`src/rtl/mem_port_arbiter.sv`:
```
// mem_port_arbiter
// Shares one busywait-style backing memory among N_PORTS cache ports.
// Round-robin grant, one transfer in flight, per-access watchdog with a
// sticky timeout flag. Each port sees the same read/write/busywait handshake
// it would see from a private memory.
module mem_port_arbiter #(
    parameter int N_PORTS = 2,
    parameter int ADDR_W  = 6,
    parameter int DATA_W  = 32,
    parameter int TIMEOUT = 255
) (
    input  logic                        CLK,
    input  logic                        RESET,
    input  logic [N_PORTS-1:0]          port_read,
    input  logic [N_PORTS-1:0]          port_write,
    input  logic [N_PORTS*ADDR_W-1:0]   port_address,
    input  logic [N_PORTS*DATA_W-1:0]   port_writedata,
    output logic [DATA_W-1:0]           port_readdata,
    output logic [N_PORTS-1:0]          port_busywait,
    output logic                        mem_read,
    output logic                        mem_write,
    output logic [ADDR_W-1:0]           mem_address,
    output logic [DATA_W-1:0]           mem_writedata,
    input  logic [DATA_W-1:0]           mem_readdata,
    input  logic                        mem_busywait,
    output logic                        timeout_err
);

    localparam int PTR_W = (N_PORTS > 1) ? $clog2(N_PORTS) : 1;
    localparam int CNT_W = $clog2(TIMEOUT + 1);

    localparam logic [PTR_W-1:0] PTR_LAST = PTR_W'(N_PORTS - 1);
    localparam logic [CNT_W-1:0] CNT_ZERO = CNT_W'(0);
    localparam logic [CNT_W-1:0] CNT_ONE  = CNT_W'(1);
    localparam logic [CNT_W-1:0] CNT_TWO  = CNT_W'(2);
    localparam logic [CNT_W-1:0] CNT_MAX  = CNT_W'(TIMEOUT);

    typedef enum logic [1:0] {
        ST_IDLE   = 2'd0,
        ST_ACCESS = 2'd1,
        ST_RESP   = 2'd2
    } state_t;

    // Port index reached by stepping 'off' places past 'base', wrapping.
    function automatic logic [PTR_W-1:0] f_wrap_idx(input logic [PTR_W-1:0] base,
                                                   input int               off);
        return PTR_W'((int'(base) + off) % N_PORTS);
    endfunction

    state_t                 r_state;
    state_t                 w_state_nxt;
    logic [PTR_W-1:0]       r_rr_ptr;
    logic [PTR_W-1:0]       r_grant;
    logic [CNT_W-1:0]       r_cnt;
    logic                   r_mem_read;
    logic                   r_mem_write;
    logic [ADDR_W-1:0]      r_mem_address;
    logic [DATA_W-1:0]      r_mem_writedata;
    logic [DATA_W-1:0]      r_port_readdata;
    logic                   r_timeout_err;

    logic [N_PORTS-1:0]     w_req;
    logic                   w_grant_found;
    logic [PTR_W-1:0]       w_grant_idx;
    logic [PTR_W-1:0]       w_cand;
    logic                   w_sel_write;
    logic [ADDR_W-1:0]      w_sel_addr;
    logic [DATA_W-1:0]      w_sel_wdata;
    logic                   w_do_grant;
    logic                   w_do_done;
    logic                   w_do_timeout;

    assign w_req       = port_read | port_write;
    assign w_sel_write = port_write[w_grant_idx];
    assign w_sel_addr  = port_address[int'(w_grant_idx)*ADDR_W +: ADDR_W];
    assign w_sel_wdata = port_writedata[int'(w_grant_idx)*DATA_W +: DATA_W];

    assign mem_read      = r_mem_read;
    assign mem_write     = r_mem_write;
    assign mem_address   = r_mem_address;
    assign mem_writedata = r_mem_writedata;
    assign port_readdata = r_port_readdata;
    assign timeout_err   = r_timeout_err;

    // Round-robin search: first requester after the last granted port.
    always_comb begin
        w_grant_found = 1'b0;
        w_grant_idx   = '0;
        w_cand        = '0;
        for (int k = 1; k <= N_PORTS; k++) begin
            w_cand = f_wrap_idx(r_rr_ptr, k);
            if (!w_grant_found && w_req[w_cand]) begin
                w_grant_found = 1'b1;
                w_grant_idx   = w_cand;
            end else begin
                w_grant_found = w_grant_found;
            end
        end
    end

    // Stall every requester except the one whose response cycle this is.
    always_comb begin
        port_busywait = '0;
        for (int i = 0; i < N_PORTS; i++) begin
            port_busywait[i] = w_req[i] & ~((r_state == ST_RESP) && (r_grant == PTR_W'(i)));
        end
    end

    // Next-state decode and the one-cycle control strobes that drive the datapath.
    always_comb begin
        w_state_nxt  = r_state;
        w_do_grant   = 1'b0;
        w_do_done    = 1'b0;
        w_do_timeout = 1'b0;
        case (r_state)
            ST_IDLE: begin
                if (w_grant_found) begin
                    w_do_grant  = 1'b1;
                    w_state_nxt = ST_ACCESS;
                end else begin
                    w_state_nxt = ST_IDLE;
                end
            end
            ST_ACCESS: begin
                // The memory gets one cycle to raise busywait before a low
                // busywait can be trusted as completion.
                if ((r_cnt >= CNT_TWO) && !mem_busywait) begin
                    w_do_done   = 1'b1;
                    w_state_nxt = ST_RESP;
                end else if (r_cnt >= CNT_MAX) begin
                    w_do_timeout = 1'b1;
                    w_state_nxt  = ST_RESP;
                end else begin
                    w_state_nxt = ST_ACCESS;
                end
            end
            ST_RESP: begin
                w_state_nxt = ST_IDLE;
            end
            default: begin
                w_state_nxt = ST_IDLE;
            end
        endcase
    end

    // State register.
    always_ff @(posedge CLK or negedge RESET) begin
        if (!RESET) begin
            r_state <= ST_IDLE;
        end else begin
            r_state <= w_state_nxt;
        end
    end

    // Grant latching, memory strobes, access counter, read return and watchdog flag.
    always_ff @(posedge CLK or negedge RESET) begin
        if (!RESET) begin
            r_rr_ptr        <= PTR_LAST;
            r_grant         <= '0;
            r_cnt           <= CNT_ZERO;
            r_mem_read      <= 1'b0;
            r_mem_write     <= 1'b0;
            r_mem_address   <= '0;
            r_mem_writedata <= '0;
            r_port_readdata <= '0;
            r_timeout_err   <= 1'b0;
        end else begin
            if (w_do_grant) begin
                r_grant         <= w_grant_idx;
                r_rr_ptr        <= w_grant_idx;
                r_mem_read      <= ~w_sel_write;
                r_mem_write     <= w_sel_write;
                r_mem_address   <= w_sel_addr;
                r_mem_writedata <= w_sel_wdata;
                r_cnt           <= CNT_ONE;
            end else if (w_do_done) begin
                if (r_mem_read) begin
                    r_port_readdata <= mem_readdata;
                end else begin
                    r_port_readdata <= r_port_readdata;
                end
                r_mem_read  <= 1'b0;
                r_mem_write <= 1'b0;
            end else if (w_do_timeout) begin
                r_timeout_err <= 1'b1;
                r_mem_read    <= 1'b0;
                r_mem_write   <= 1'b0;
            end else if (r_state == ST_ACCESS) begin
                r_cnt <= r_cnt + CNT_ONE;
            end else begin
                r_cnt <= r_cnt;
            end
        end
    end

endmodule

```
`config.mk`:
```
export PLATFORM = asap7
export DESIGN_NAME = mem_port_arbiter
export DESIGN_NICKNAME = d
export VERILOG_FILES = /design/src/rtl/mem_port_arbiter.sv
export SDC_FILE = /design/constraint.sdc
export NUM_CORES = 1
export LEC_CHECK = 0
export BUFFER_PORTS_ARGS = -buffer_cell BUFx2_ASAP7_75t_R
export CAP_MARGIN = 30
export CORE_ASPECT_RATIO = 1.5
export CORE_UTILIZATION = 45
export CORNER = TC
export DETAILED_ROUTE_END_ITERATION = 8
export PLACE_DENSITY = 0.83
export REMOVE_ABC_BUFFERS = 1
export SLEW_MARGIN = 5
export SYNTH_ARGS = -nofsm -noshare
export SYNTH_HDL_FRONTEND = slang
export SYNTH_SLANG_ARGS = --single-unit
```
`constraint.sdc`:
```
# times in ps, capacitances in fF
create_clock -name CLK -period 780 [get_ports CLK]
set_clock_uncertainty 20 [all_clocks]
set_input_delay 195 -clock CLK [delete_from_list [all_inputs] [get_ports CLK]]
set_output_delay 195 -clock CLK [all_outputs]
set_load 5 [all_outputs]
```
**Yosys cells after proc, flatten, opt, wreduce, memory -nomap -nowiden**

Cells that the tools add are included.

- $add $sub $neg: 3
- $mul: 1
- Magnitude comparators: 5
- Eq/ne operators: 4
- Shifts and indexed selects: 2
- Muxes and demuxes: 29
- Bitwise gates (word level): 9
- Reductions and logical operators: 12

Operator list:

| cell | number |
|---|---|
| indexed part select 64 x 7 -> 32 bit | 1 |
| two-way mux 8 bit | 4 |
| two-way mux 1 bit | 22 |
| indexed part select 12 x 5 -> 6 bit | 1 |
| AND reduction 3 bit | 3 |
| adder 8 x 1 -> 8 bit (second input constant) | 1 |
| greater-or-equal comparator 8 x 2 -> 1 bit (second input constant) | 1 |
| greater-or-equal comparator 8 bit (second input constant) | 1 |
| less-than comparator 1 x 2 -> 1 bit (second input constant) | 3 |
| inverter 1 bit | 6 |
| logical AND 1 bit | 4 |
| two-way mux 2 bit | 2 |
| inequality test 2 bit (second input constant) | 2 |
| case mux 2 bit (2 select lines) | 1 |
| multiplier 1 x 2 -> 3 bit (second input constant) | 1 |
| nonzero test 3 bit | 1 |
| adder 1 bit (second input constant) | 2 |
| AND 1 bit | 2 |
| == test 2 x 1 -> 1 bit (second input constant) | 1 |
| == test 2 bit (second input constant) | 1 |
| logical NOT 1 bit | 2 |
| logical NOT 2 bit | 1 |
| OR 2 bit | 1 |
| nonzero test 2 bit | 1 |

- Flip-flop bits (word level): 85
- Input port bits: 115
- Output and inout bits: 75

**Logic depth before layout (Yosys ltp)**

- Depth in word-level cells: 11
- Gate-level depth with buffers: 8

**Worst setup path after synthesis**

No wires, ideal clock.

- Kind: input-to-output
- Start: input port port_read[0]
- End: output port port_busywait[0]
- Arrival: 225.3 ps
- Data required time: 565.0 ps
- Path slack: 339.7 ps
- Cell stages on the path: 1
- Cell sequence: OA21x2

- Cells in the longest elaborated chain, start to end: 2

RTL lines:

| what | RTL line | RTL |
|---|---|---|
| start: declaration | 14 | `input logic [N_PORTS-1:0] port_read,` |
| OR 2 bit | 73 | `assign w_req = port_read \| port_write;` |
| AND 1 bit | 105 | `port_busywait[i] = w_req[i] & ~((r_state == ST_RESP) && (r_grant == PTR_W'(i)));` |
| end: declaration | 19 | `output logic [N_PORTS-1:0] port_busywait,` |

No other way between the ends.

**Worst setup path in the final report**

- Start: input port port_write[1]
- End: output port port_busywait[1]

- Cells in the longest elaborated chain, start to end: 2

RTL lines:

| what | RTL line | RTL |
|---|---|---|
| start: declaration | 15 | `input logic [N_PORTS-1:0] port_write,` |
| OR 2 bit | 73 |  |
| AND 1 bit | 105 |  |

No other way between the ends.

==> results.json <==
{
  "viasPerCell": 5.75,
  "yosysMostFrequentCell": "INVx1",
  "row_count": 53,
  "syn_inst": 467,
  "leakage_nw": 54.0,
  "ys_ff_latch": 85,
  "path_max_fanout": 4,
  "netlist_area_um2": 64.4,
  "grt_overflow_total": 0,
  "synth-seq-area-share": 0.501,
  "yosys-top-cells-area": "DFFASRHQNx1 50%, INVx1 8.2%, AOI21x1 7.4%",
  "avgSynthCellArea_um2": 0.138,
  "p_clk_frac": 0.102,
  "fin_crit_ps": 483,
  "die_w_um": 11.8,
  "routabilityCongestion": 0.546,
  "holdBufCountCts": 0,
  "fin_hold_ws_ps": 36.6,
  "clock_latency_ps": 63,
  "wl_m4_um": 161,
  "fin_crit_sh": 0.620,
  "nets": 844,
  "power.switching_uw": 339,
  "drc": 0,
  "fmax_mhz": 2070,
  "swShare": 0.444,
  "yosysTopAreaCellShare": 0.501,
  "grt_max_degree": 78,
  "grt_pass1_vias": 4700,
  "wire_per_inst_um": 1.59,
  "crit_type": "input port to output pin",
  "yosys_warnings": 1,
  "final-max-slew-violation-count": 0,
  "die_h_um": 16.6,
  "wl_m3_um": 654,
  "synthTopCellsByCount": "120 x INVx1, 85 x DFFASRHQNx1, 41 x AOI21x1",
  "synth-async-reset-ratio": 1.00,
  "synth_top_area_cell": "DFFASRHQNx1",
  "drt_iter0_drc": 173,
  "fp.coreArea_um2": 139,
  "clockBufferDepth": 2,
  "p_comb_frac": 0.545,
  "wl_m2_um": 437,
  "max_cap_violations": 0,
  "setup-tns-final_ps": 0,
  "synth_flop_cell": "DFFASRHQNx1",
  "relSlewSlack": 0.263,
  "grt_first_pass_wirelength_um": 2170,
  "initial_core_util": 0.463,
  "area_delta_synth_final_pct": 31.4,
  "cts_sinks": 85,
  "fillers": 739,
  "arrival_ps": 268,
  "die-area_um2": 196,
  "first_pass_iters": 4,
  "ios": 190,
  "critPathRequiredTime_ps": 565,
  "power.density_nw_per_um2": 9020,
  "drive_gt1_frac": 0.399,
  "dp_hpwl_um": 1090,
  "track_usage": 0.0835,
  "rsz0062_at_grt": "no",
  "synth.distinct_cells": 30,
  "start_kind": "input port",
  "n_antenna_cell": 0,
  "cts.clk_slew.worst_paths_ps": 27,
  "setup_viol": 0,
  "port_buffers": 189,
  "post-cts-setup-buffer-count": 0,
  "root_buffer": "BUFx4",
  "multi_input_area_um2": 24.0,
  "htreeDepth": 3,
  "cp-end-kind": "output pin",
  "min_path_type": "flop to flop",
  "cts_buffers": 9,
  "p_int_uw": 424,
  "tightest_slew_ps": 236,
  "finalHoldViolations": 0,
  "seqPwrFrac": 0.353,
  "cts_tree": "built",
  "final_antenna_net_count": 0,
  "postCtsResizedCells": 0,
  "status": "finished, final reports clean",
  "route.vias.total": 4833,
  "irDropWorstVdd_mv": 2.81,
  "seq_area_um2": 32.2,
  "wirelength_um": 1340
}
==> worst max-delay path: stages <==
cell and delay, ps:
BUFx2 21, OA21x2 25, BUFx2 27
==> sequential cells by signal, summed over array words and instances (netlist names) <==
name,cells
timeout_err,1
mem_write,1
mem_writedata,32
r_state,2
mem_address,6
r_cnt,8
port_readdata,32
r_rr_ptr,1
mem_read,1
r_grant,1
==> cells in the final DEF, fill, tap and decap left out, types with 2 or more instances in the layout <==
cell	n
OR2x2	2
NAND2x1	40
TIEHIx1	85
OA211x2	39
OR3x1	6
OAI21x1	6
AO32x1	3
AND2x2	3
AND3x1	6
AOI21x1	41
AO21x1	11
AO21x2	28
OA21x2	3
INVx1	120
DFFASRHQNx1	85
BUFx3	5
NOR2x1	32
BUFx4	9
AND3x2	2
INVx5	2
OR4x1	4
BUFx2	189
==> path summary, 6_finish.rpt <==
path                                     start           endpoint  slack, ps  cells after the start
worst max-delay path             port_write[1]   port_busywait[1]        297                      3
worst min-delay path            mem_address[0]     mem_address[0]         37                      1
worst max register to register        r_cnt[3]   port_readdata[7]        417                      6
worst min register to register  mem_address[0]     mem_address[0]         37                      1
max in group asynchronous                RESET  mem_writedata[14]        497                      2
min in group asynchronous                RESET  port_readdata[16]        119                      1
==> stage by stage <==
stage                util  instances  worst slack [ps]  cell area, um2  power, mW
floorplan               -        524               213            65.2      0.584
global placement    0.593        823               278            82.4      0.681
detailed placement  0.593        823               272            82.4      0.688
CTS                 0.605        839               297            84.2      0.764
global route        0.608        840               295            84.6      0.792
finish              0.608        840               297            84.6      0.763
==> power groups by stage <==
stage          Combinational, mW  Sequential [mW]  Clock (mW)
6_report                   0.416            0.269      0.0782
5_1_grt                    0.435            0.273      0.0834
4_1_cts                    0.416            0.269      0.0794
3_5_place_dp               0.415            0.273           0
3_3_place_gp               0.409            0.272           0
2_1_floorplan              0.317            0.267           0
==> metal layers <==
metal	GRT usage	vias up
M1	-	1903
M2	0.172	2472
M3	0.165	358
M4	0.0378	94
M5	0.0364	6
M6	0	0
M7	0	-
==> kinds of logic after synthesis <==
family                    after synthesis  share of synthesized area
AOI/OAI and AO/OA                     132                      0.228
xor gates and xnor gates                1                    0.00249
buffers and inverters                 147                      0.126
DFF                                    85                      0.501
other                                   1                   0.000680
and+or+nand+nor                       101                      0.143
==> final cells by class <==
cell class | instances | area share
repair buffers | 194 | 0.172
inverters | 120 | 0.0620
well taps | 106 | 0.0365
multi-input cells | 234 | 0.284
tie cells | 85 | 0.0440
flip-flops and latches | 85 | 0.381
clock buffers | 12 | 0.0162
clock inverters | 4 | 0.00431
Power figures use the tool's default switching activity.
